**config.mk**
```make
export PLATFORM = ihp-sg13g2
export DESIGN_NAME = ram_4x16_ctrl
export DESIGN_NICKNAME = d
export VERILOG_FILES = /design/src/rtl/ram_4x16_ctrl.sv
export SDC_FILE = /design/constraint.sdc
export NUM_CORES = 1
export LEC_CHECK = 0
export BUFFER_PORTS_ARGS = -buffer_cell sg13g2_buf_4
export CELL_PAD_IN_SITES_DETAIL_PLACEMENT = 1
export CELL_PAD_IN_SITES_GLOBAL_PLACEMENT = 1
export CORE_ASPECT_RATIO = 0.7
export CORE_MARGIN = 20
export CORE_UTILIZATION = 43
export CTS_CLUSTER_DIAMETER = 100
export DETAILED_ROUTE_END_ITERATION = 6
export PLACE_DENSITY_LB_ADDON = 0.1
export REMOVE_ABC_BUFFERS = 1
export SLEW_MARGIN = 20
export SYNTH_ARGS = -nofsm -noshare
export SYNTH_HDL_FRONTEND = slang
export SYNTH_SLANG_ARGS = --single-unit
```
**constraint.sdc**
```tcl
create_clock -name clk -period 1.99 [get_ports clk]
set_input_delay 0.0995 -clock clk [delete_from_list [all_inputs] [get_ports clk]]
set_output_delay 0.0995 -clock clk [all_outputs]
set_load 0.01 [all_outputs]
```
**src/rtl/ram_4x16_ctrl.sv**
```systemverilog
`default_nettype none
// ============================================================================
// Module      : ram_4x16_ctrl
// Description : Command sequencer for a 4-word x 16-bit RAM (write, read,
//               fill with incrementing seed, sum of all words).
// Revision    : 1.0 - initial release
// ============================================================================
module ram_4x16_ctrl (
    input  logic        clk,
    input  logic        clr,
    input  logic        req,
    input  logic [1:0]  op,
    input  logic [1:0]  addr,
    input  logic [15:0] wdata,
    output logic        busy,
    output logic        done,
    output logic [15:0] rdata,
    output logic [17:0] sum,
    output logic        mem_rw,
    output logic [1:0]  mem_addr,
    output logic [15:0] mem_din,
    input  logic [15:0] mem_dout
);

    localparam logic [2:0] S_IDLE = 3'd0;
    localparam logic [2:0] S_WR   = 3'd1;
    localparam logic [2:0] S_RD   = 3'd2;
    localparam logic [2:0] S_FILL = 3'd3;
    localparam logic [2:0] S_SUM  = 3'd4;
    localparam logic [2:0] S_DONE = 3'd5;

    localparam logic [1:0] C_OP_WRITE = 2'b00;
    localparam logic [1:0] C_OP_READ  = 2'b01;
    localparam logic [1:0] C_OP_FILL  = 2'b10;
    localparam logic [1:0] C_OP_SUM   = 2'b11;
    localparam logic [1:0] C_LAST_WORD = 2'd3;

    logic [2:0]  r_state;
    logic        r_tail;
    logic        r_busy;
    logic        r_done;
    logic [15:0] r_rdata;
    logic [17:0] r_sum;
    logic        r_mem_rw;
    logic [1:0]  r_mem_addr;
    logic [15:0] r_mem_din;

    // Every command ends with one quiet "tail" cycle (memory idle) before
    // DONE, so done rises two edges after the last memory access edge minus one.
    always_ff @(posedge clk or negedge clr) begin
        if (!clr) begin
            r_state    <= S_IDLE;
            r_tail     <= 1'b0;
            r_busy     <= 1'b0;
            r_done     <= 1'b0;
            r_rdata    <= 16'd0;
            r_sum      <= 18'd0;
            r_mem_rw   <= 1'b0;
            r_mem_addr <= 2'd0;
            r_mem_din  <= 16'd0;
        end else begin
            case (r_state)
                S_IDLE: begin
                    if (req) begin
                        r_busy <= 1'b1;
                        r_tail <= 1'b0;
                        case (op)
                            C_OP_WRITE: begin
                                r_state    <= S_WR;
                                r_mem_rw   <= 1'b1;
                                r_mem_addr <= addr;
                                r_mem_din  <= wdata;
                            end
                            C_OP_READ: begin
                                r_state    <= S_RD;
                                r_mem_rw   <= 1'b0;
                                r_mem_addr <= addr;
                            end
                            C_OP_FILL: begin
                                r_state    <= S_FILL;
                                r_mem_rw   <= 1'b1;
                                r_mem_addr <= 2'd0;
                                r_mem_din  <= wdata;
                            end
                            C_OP_SUM: begin
                                r_state    <= S_SUM;
                                r_mem_rw   <= 1'b0;
                                r_mem_addr <= 2'd0;
                                r_sum      <= 18'd0;
                            end
                        endcase
                    end
                end
                S_WR: begin
                    if (!r_tail) begin
                        r_mem_rw <= 1'b0;
                        r_tail   <= 1'b1;
                    end else begin
                        r_state <= S_DONE;
                        r_done  <= 1'b1;
                        r_tail  <= 1'b0;
                    end
                end
                S_RD: begin
                    if (!r_tail) begin
                        r_rdata <= mem_dout;
                        r_tail  <= 1'b1;
                    end else begin
                        r_state <= S_DONE;
                        r_done  <= 1'b1;
                        r_tail  <= 1'b0;
                    end
                end
                S_FILL: begin
                    if (!r_tail) begin
                        if (r_mem_addr == C_LAST_WORD) begin
                            r_mem_rw <= 1'b0;
                            r_tail   <= 1'b1;
                        end else begin
                            r_mem_addr <= r_mem_addr + 2'd1;
                            r_mem_din  <= r_mem_din + 16'd1;
                        end
                    end else begin
                        r_state <= S_DONE;
                        r_done  <= 1'b1;
                        r_tail  <= 1'b0;
                    end
                end
                S_SUM: begin
                    if (!r_tail) begin
                        r_sum   <= r_sum + {2'b00, mem_dout};
                        r_rdata <= mem_dout;
                        if (r_mem_addr == C_LAST_WORD) begin
                            r_tail <= 1'b1;
                        end else begin
                            r_mem_addr <= r_mem_addr + 2'd1;
                        end
                    end else begin
                        r_state <= S_DONE;
                        r_done  <= 1'b1;
                        r_tail  <= 1'b0;
                    end
                end
                S_DONE: begin
                    r_state <= S_IDLE;
                    r_done  <= 1'b0;
                    r_busy  <= 1'b0;
                end
                default: begin
                    r_state  <= S_IDLE;
                    r_tail   <= 1'b0;
                    r_done   <= 1'b0;
                    r_busy   <= 1'b0;
                    r_mem_rw <= 1'b0;
                end
            endcase
        end
    end

    assign busy     = r_busy;
    assign done     = r_done;
    assign rdata    = r_rdata;
    assign sum      = r_sum;
    assign mem_rw   = r_mem_rw;
    assign mem_addr = r_mem_addr;
    assign mem_din  = r_mem_din;

endmodule
`default_nettype wire

```
==> summary.txt, run 1 <==
Timing
  • Fin. max-slew vios: 0
  • Setup violations, final: 0
  • Worst hold margin: 0.02084 ns
  • Final Skew: 0.004297 ns
  • Post-route clock period utilization: 90.58%
  • RSZ-0062 raised after global routing: false
  • Final Hold Vio Count: 0
  • Max-fanout violation count: 1
  • Final critical-path required period: 1.803 ns
  • Max Freq: 0.5548 GHz
  • Worst-Margin Slew: 0.4021 ns
  • Setup Total Neg Slack: 0 ns
  • Slew headroom: 83.96%

GRT
  • GR Util All Layers: 8.126%
  • GRT overflow: 0
  • Initial antenna violation count: 0
  • Pin count of the biggest net entering global routing: 17
  • Vias in the first global route: 4023
  • First-pass GRT wire length: 25800 µm

Critical path
  • Bufs and invs on worst path: 0
  • Startpoint types: register
  • Flop2flop setup slack: 0.19 ns
  • CP required: 2.15 ns
  • Crit path DAT: 1.96 ns
  • Setup CP Type: reg2reg
  • Max Fanout on Critical Path: 8
  • CP top delay family: simple AND/OR/NAND/NOR gates
  • Max stage delay cell, worst path: dfrbpq_1
  • Critical Path Max Stage Delay: 0.25 ns
  • Critical path, cell by cell: and4_2 > nand4_1 > nor2_2 > and4_2 > and2_2 > and2_2 > nand3_1 > nor2_1 > a21oi_1 > o21ai_1
  • Worst Setup End Kind: register

Min path
  • Worst Hold Class: in2reg

Outcome
  • Status: complete, but fails checks
  • Failing checks: fanout limit

Power
  • Max IR drop VDD: 9.128 mV
  • Reg power frac: 40.1%
  • LEAKAGE: 0.4011 µW
  • Sw Ratio: 29.85%
  • Cell-internal power: 4755 µW
  • Sw Pwr: 2024 µW
  • Clock network power share: 24.7%
  • Logic pwr share: 35.2%
  • Cell Pwr Density: 744.3 mW/mm²

Detailed routing
  • Drt pass-1 iters: 4
  • WL Metal4: 173 µm
  • Routed wire length per instance: 27.08 µm
  • Via count: 3638
  • Routed vias/inst: 6.043
  • Metal2 Wirelength: 8125 µm
  • Drc violations: 0
  • 1st-iter DRT viols: 212
  • Routed Antenna Nets: 0
  • WL Metal3: 8003 µm
  • Final WL: 16300 µm

Finish
  • Layout area overhead: 34.15%
  • Final-stage net count: 638
  • Fillers: 1005
  • Ant diodes: 0
  • Layout cell share with drive strength beyond 1: 20.60%

Yosys
  • Simple logic cell fraction of the synthesized area: 22.05%
  • Main combinational cell family by area after synthesis: simple AND/OR/NAND/NOR gates
  • Mux cell area share after synthesis: 3.742%
  • Xor and xnor area share after synthesis: 3.635%
  • Syn_area_per_cell: 14.54 µm²
  • Synth top area cells: dfrbpq_1, o21ai_1, nand2_1, a21oi_1, mux2_1
  • Most common cell in the netlist: o21ai_1
  • Most common flop cell mapped by yosys: dfrbpq_1
  • Compound-gate portion of the synthesized area: 21.19%
  • Top cell type's share of synthesized area: 42.57%
  • Synth unique cells: 33
  • Post-synth top cells: o21ai_1, dfrbpq_1, nand2_1
  • Synth Instances: 467
  • Sequential-to-total area share from yosys stat: 42.57%
  • Area of the mapped netlist: 0.006789 mm²
  • #FFs+latches synth: 59
  • Yosys top cell by area: dfrbpq_1
  • Yosys warning total: 1

Clock network
  • Clk root buf: buf_8
  • Register clock-pin slew on the reported worst setup and hold paths: 0.03 ns
  • Clock latency on the worst-skew pair: 0.30 ns
  • Cts bufs inserted: 17
  • Clk sink count: 59
  • Clock Tree Buf Depth: 2
  • CTS tree: done
  • H-tree levels: 4

Floorplanning
  • TAP cells: 0
  • Rows: 27
  • Initial Util: 44.42%
  • Die height: 145.1 µm
  • Core ar.: 0.01528 mm²
  • Die area: 0.02760 mm²
  • Die Wd: 190.2 µm
  • Ports: 94

Placed design
  • PortBufs: 93
  • Placer congestion estimate: 0.5235
  • Hpwl dp: 12700 µm

Run
  • Max-cap violations: 0
==> area by class of cell <==
cell class	count	area, µm²	share of cell area [%]
clock buffers	17	749.3	8.227
multi-input cells	352	3436	37.73
inverters	22	119.8	1.315
repair buffers	147	1883	20.68
flip-flops and latches	59	2892	31.75
clock inverters	5	27.22	0.2988
==> power by group through the flow <==
stage	clock network [µW]	registers (µW)	logic, µW
2_1_floorplan	0	2760	1180
3_3_place_gp	0	2710	2330
3_5_place_dp	0	2730	2370
4_1_cts	1700	2720	2400
5_1_grt	1760	2780	2630
6_report	1680	2720	2390
==> logic make-up (layout without fill, tap and decap cells) <==
logic type                count (synthesis)  count (layout)
AOI/OAI and AO/OA                       145             145
DFF                                      59              59
and+or+nand+nor                         176             176
buffers and inverters                    56             191
xor gates and xnor gates                 17              17
muxes                                    14              14
==> cells in the final DEF, fill, tap and decap left out, drive strengths merged <==
| cell | n |
|---|---|
| a21o | 16 |
| a21oi | 38 |
| a221oi | 7 |
| a22oi | 12 |
| and2 | 17 |
| and4 | 2 |
| buf | 149 |
| dfrbpq | 59 |
| dlygate4sd3 | 15 |
| inv | 27 |
| mux2 | 14 |
| nand2 | 57 |
| nand2b | 12 |
| nand3 | 18 |
| nand3b | 2 |
| nand4 | 5 |
| nor2 | 34 |
| nor2b | 5 |
| nor3 | 10 |
| nor4 | 2 |
| o21ai | 72 |
| or2 | 11 |
| or3 | 1 |
| xnor2 | 10 |
| xor2 | 7 |
==> per-layer routing <==
layer   vias up  part of all wire [%]  track usage (%)
Metal5        -                     0                0
Metal2     1683                    50            18.98
Metal3       34                    49            14.04
Metal4        0                   1.1                0
Metal1     1921                     -                -
==> through the flow <==
step / utilization [%] / total power, µW / instance area (µm²) / instances / setup WS, ns
2_1_floorplan: - / 3940 / 6447 / 433 / 0.1249
3_3_place_gp: 52.79 / 5033 / 8069 / 563 / 0.2579
3_5_place_dp: 52.79 / 5099 / 8069 / 563 / 0.1736
4_1_cts: 59.26 / 6825 / 9057 / 598 / 0.1587
5_1_grt: 59.59 / 7167 / 9108 / 602 / 0.01459
6_report: 59.59 / 6779 / 9108 / 602 / 0.1874
==> state kept, by name (all words and copies together), names as in the netlist <==
register and count:
r_state 3, mem_din 16, mem_rw 1, done 1
busy 1, r_tail 1, mem_addr 2, rdata 16
sum 18
==> repair_timing <==
action                                  in CTS  in global routing
gates resized for setup                      0                  2
hold buffers                                13                  2
setup buffers                                0                  2
endpoints found under the setup margin       0                  3
endpoints found under the hold margin       15                  2
==> path summary, 6_finish.rpt <==
path,startpoint,end,cells after the start
max in group asynchronous,clr,mem_din[10],4
min in group asynchronous,clr,rdata[3],2
worst max register to register,mem_din[0],mem_din[14],10
worst min-delay path,mem_dout[7],rdata[7],2
worst min register to register,rdata[15],rdata[15],2
worst max-delay path,mem_din[0],mem_din[14],10
==> worst reg2reg max path, stage by stage (launching register included) <==
cell,delay [ns]
dfrbpq_1,0.25
and4_2,0.23
nand4_1,0.19
nor2_2,0.10
and4_2,0.21
and2_2,0.12
and2_2,0.13
nand3_1,0.17
nor2_1,0.11
a21oi_1,0.06
o21ai_1,0.09
(Power assumes the default switching activity.)
==> run 2: changes to the inputs <==
--- a/config.mk
+++ b/config.mk
@@ -9,7 +9,7 @@
 export CELL_PAD_IN_SITES_DETAIL_PLACEMENT = 1
 export CELL_PAD_IN_SITES_GLOBAL_PLACEMENT = 1
 export CORE_ASPECT_RATIO = 0.7
-export CORE_MARGIN = 20
+export CORE_MARGIN = 22
 export CORE_UTILIZATION = 43
 export CTS_CLUSTER_DIAMETER = 100
 export DETAILED_ROUTE_END_ITERATION = 6
==> summary.txt, run 2 (synthesis results as in run 1) <==
Clock network
  • CTS tree: done
  • Clock latency on the worst-skew pair: 0.30 ns (about the same)
  • Clk root buf: buf_8
  • Register clock-pin slew on the reported worst setup and hold paths: 0.03 ns (about the same)
  • Cts bufs inserted: 17 (unchanged)
  • Clock Tree Buf Depth: 2 (unchanged)
  • H-tree levels: 4 (unchanged)
  • Clk sink count: 59 (unchanged)

Floorplanning
  • Core ar.: 0.01528 mm² (unchanged)
  • Die Wd: 194.2 µm (+2.1%)
  • Die area: 0.02896 mm² (+4.9%)
  • Rows: 27 (unchanged)
  • Initial Util: 44.42% (unchanged)
  • Die height: 149.1 µm (+2.8%)
  • TAP cells: 0 (unchanged)
  • Ports: 94 (unchanged)

Min path
  • Worst Hold Class: in2reg
  • Hold path cells: 3 (+1)
  • Hold Crit Endpoint: mem_din[15]
  • HP Start: wdata[15]

Timing
  • Max Freq: 0.5422 GHz (-2.3%)
  • Final Hold Vio Count: 0 (unchanged)
  • Post-route clock period utilization: 92.68% (+2.1 points)
  • Max-fanout violation count: 1 (unchanged)
  • Final critical-path required period: 1.844 ns (+0.04174 ns)
  • RSZ-0062 raised after global routing: false
  • Slew headroom: 83.29% (-0.68 points)
  • Worst-Margin Slew: 0.4191 ns (+0.01702 ns)
  • Setup Total Neg Slack: 0 ns (unchanged)
  • Final setup margin: 0.1457 ns (-0.04174 ns)
  • Setup violations, final: 0 (unchanged)
  • Fin. max-slew vios: 0 (unchanged)
  • Worst hold margin: 0.01314 ns (-0.007701 ns)
  • Final Skew: 0.01435 ns (+0.01005 ns)

Critical path
  • R2r worst-path depth: 10 (unchanged)
  • Startpoint types: primary input
  • Flop2flop setup slack: 0.16 ns (-0.03 ns)
  • Worst Setup End Kind: register
  • Setup CP Type: in2reg
  • Max Fanout on Critical Path: 4 (-4)
  • Reg-to-reg endpoint: sum[17]
  • R2R Path Start: sum[0]
  • Crit path DAT: 2.02 ns (+0.06 ns)
  • Origin of the worst setup path: mem_dout[1]
  • CP required: 2.17 ns (+0.02 ns)

Placed design
  • Place WS: 0.1542 ns (-0.01946 ns)
  • Placer congestion estimate: 0.5269 (+0.65%)
  • DP Area: 0.008081 mm² (+0.16%)
  • PortBufs: 93 (unchanged)
  • Hpwl dp: 13580 µm (+7.0%)

GRT
  • GRT overflow: 0 (unchanged)
  • Pin count of the biggest net entering global routing: 17 (unchanged)
  • GR Util All Layers: 8.332% (+0.21 points)
  • Vias in the first global route: 4153 (+3.2%)
  • First-pass GRT wire length: 27320 µm (+5.9%)
  • Initial antenna violation count: 0 (unchanged)

Detailed routing
  • Drc violations: 0 (unchanged)
  • 1st-iter DRT viols: 183 (-14%)
  • Routed vias/inst: 6.220 (+2.9%)
  • Drt pass-1 iters: 4 (unchanged)
  • Routed wire length per instance: 28.82 µm (+6.4%)
  • Final WL: 17320 µm (+6.2%)
  • Routed Antenna Nets: 0 (unchanged)
  • Via count: 3738 (+2.7%)

Outcome
  • Failing checks: fanout limit
  • Status: complete, but fails checks

Finish
  • Multi-input gate area: 0.003436 mm² (unchanged)
  • Register area: 0.002890 mm² (about the same)
  • Ant diodes: 0 (unchanged)
  • Fin area: 0.009059 mm² (-0.54%)
  • Final-stage net count: 637 (-0.16%)
  • Number of flip-flops in the largest register: 18 (unchanged)
  • Fillers: 1013 (+0.80%)
  • Layout cell share with drive strength beyond 1: 20.13% (-0.46 points)
  • Layout area overhead: 33.43%
  • Most frequent cells in the layout: buf_4, o21ai_1, dfrbpq_1
  • Commonest non-fill, non-tap cell in the layout: buf_4

Run
  • Max-cap violations: 0 (unchanged)

Power
  • Cell Pwr Density: 752.3 mW/mm² (+1.1%)
  • Max IR drop VDD: 10.55 mV (+16%)
  • LEAKAGE: 0.4027 µW (+0.42%)
==> run 2: cell count changes in the layout (fill, tap and decap cells not counted) <==
| cell | delta |
|---|---|
| buf_1 | +5 |
| dfrbpq_1 | +1 |
| buf_2 | -2 |
| dfrbpq_2 | -1 |
| dlygate4sd3_1 | -4 |
==> run 2: layout make-up <==
cell class              instances  share of cell area, %
inverters                      22                  1.322
flip-flops and latches         59                  31.90
multi-input cells             352                  37.93
clock buffers                  17                  8.272
repair buffers                146                  20.27
clock inverters                 5                 0.3004
==> run 2: power by group <==
group	switching, µW	internal [µW]
clock	461	1210
sequential	354	2370
combinational	1250	1170
==> run 2: worst max-delay path by stage <==
stage                  end  depth (start not counted)
2_1_floorplan      sum[17]                          8
6_report           sum[17]                         12
5_1_grt            sum[17]                          9
3_5_place_dp       sum[17]                         10
3_3_place_gp   mem_din[15]                         10
4_1_cts            sum[17]                         10
==> run 2: worst max-delay path, stage by stage <==
cell and delay, ns:
dlygate4sd3_1 0.35, buf_4 0.11, a22oi_1 0.11, o21ai_1 0.21
buf_1 0.13, a21o_1 0.13, a22oi_1 0.12, a221oi_1 0.25
nor3_1 0.09, o21ai_1 0.20, a221oi_1 0.12, nand2b_1 0.10
==> run 2: metrics by stage <==
stage                     instances  power (µW)  util, %
final                           601        6815    59.27
after global routing            601        7224    59.27
after CTS                       591        6866    58.38
after detailed placement        565        5148    52.87
after global placement          565        5050    52.87
after floorplan                 433        3940        -
==> run 2: what timing repair did <==
action / in CTS / in global routing
resized for setup: 0 / 0
setup endpoints to repair: 0 / 2
setup buffers: 0 / 3
hold endpoints to repair: 7 / 7
hold buffers: 4 / 7
==> run 2: layer usage <==
metal | GRT usage [%] | vias to the layer above | wire length [µm]
Metal5 | 0 | - | 0
Metal4 | 0.2514 | 0 | 276
Metal1 | - | 1917 | -
Metal2 | 19.06 | 1772 | 8695
Metal3 | 14.51 | 49 | 8348
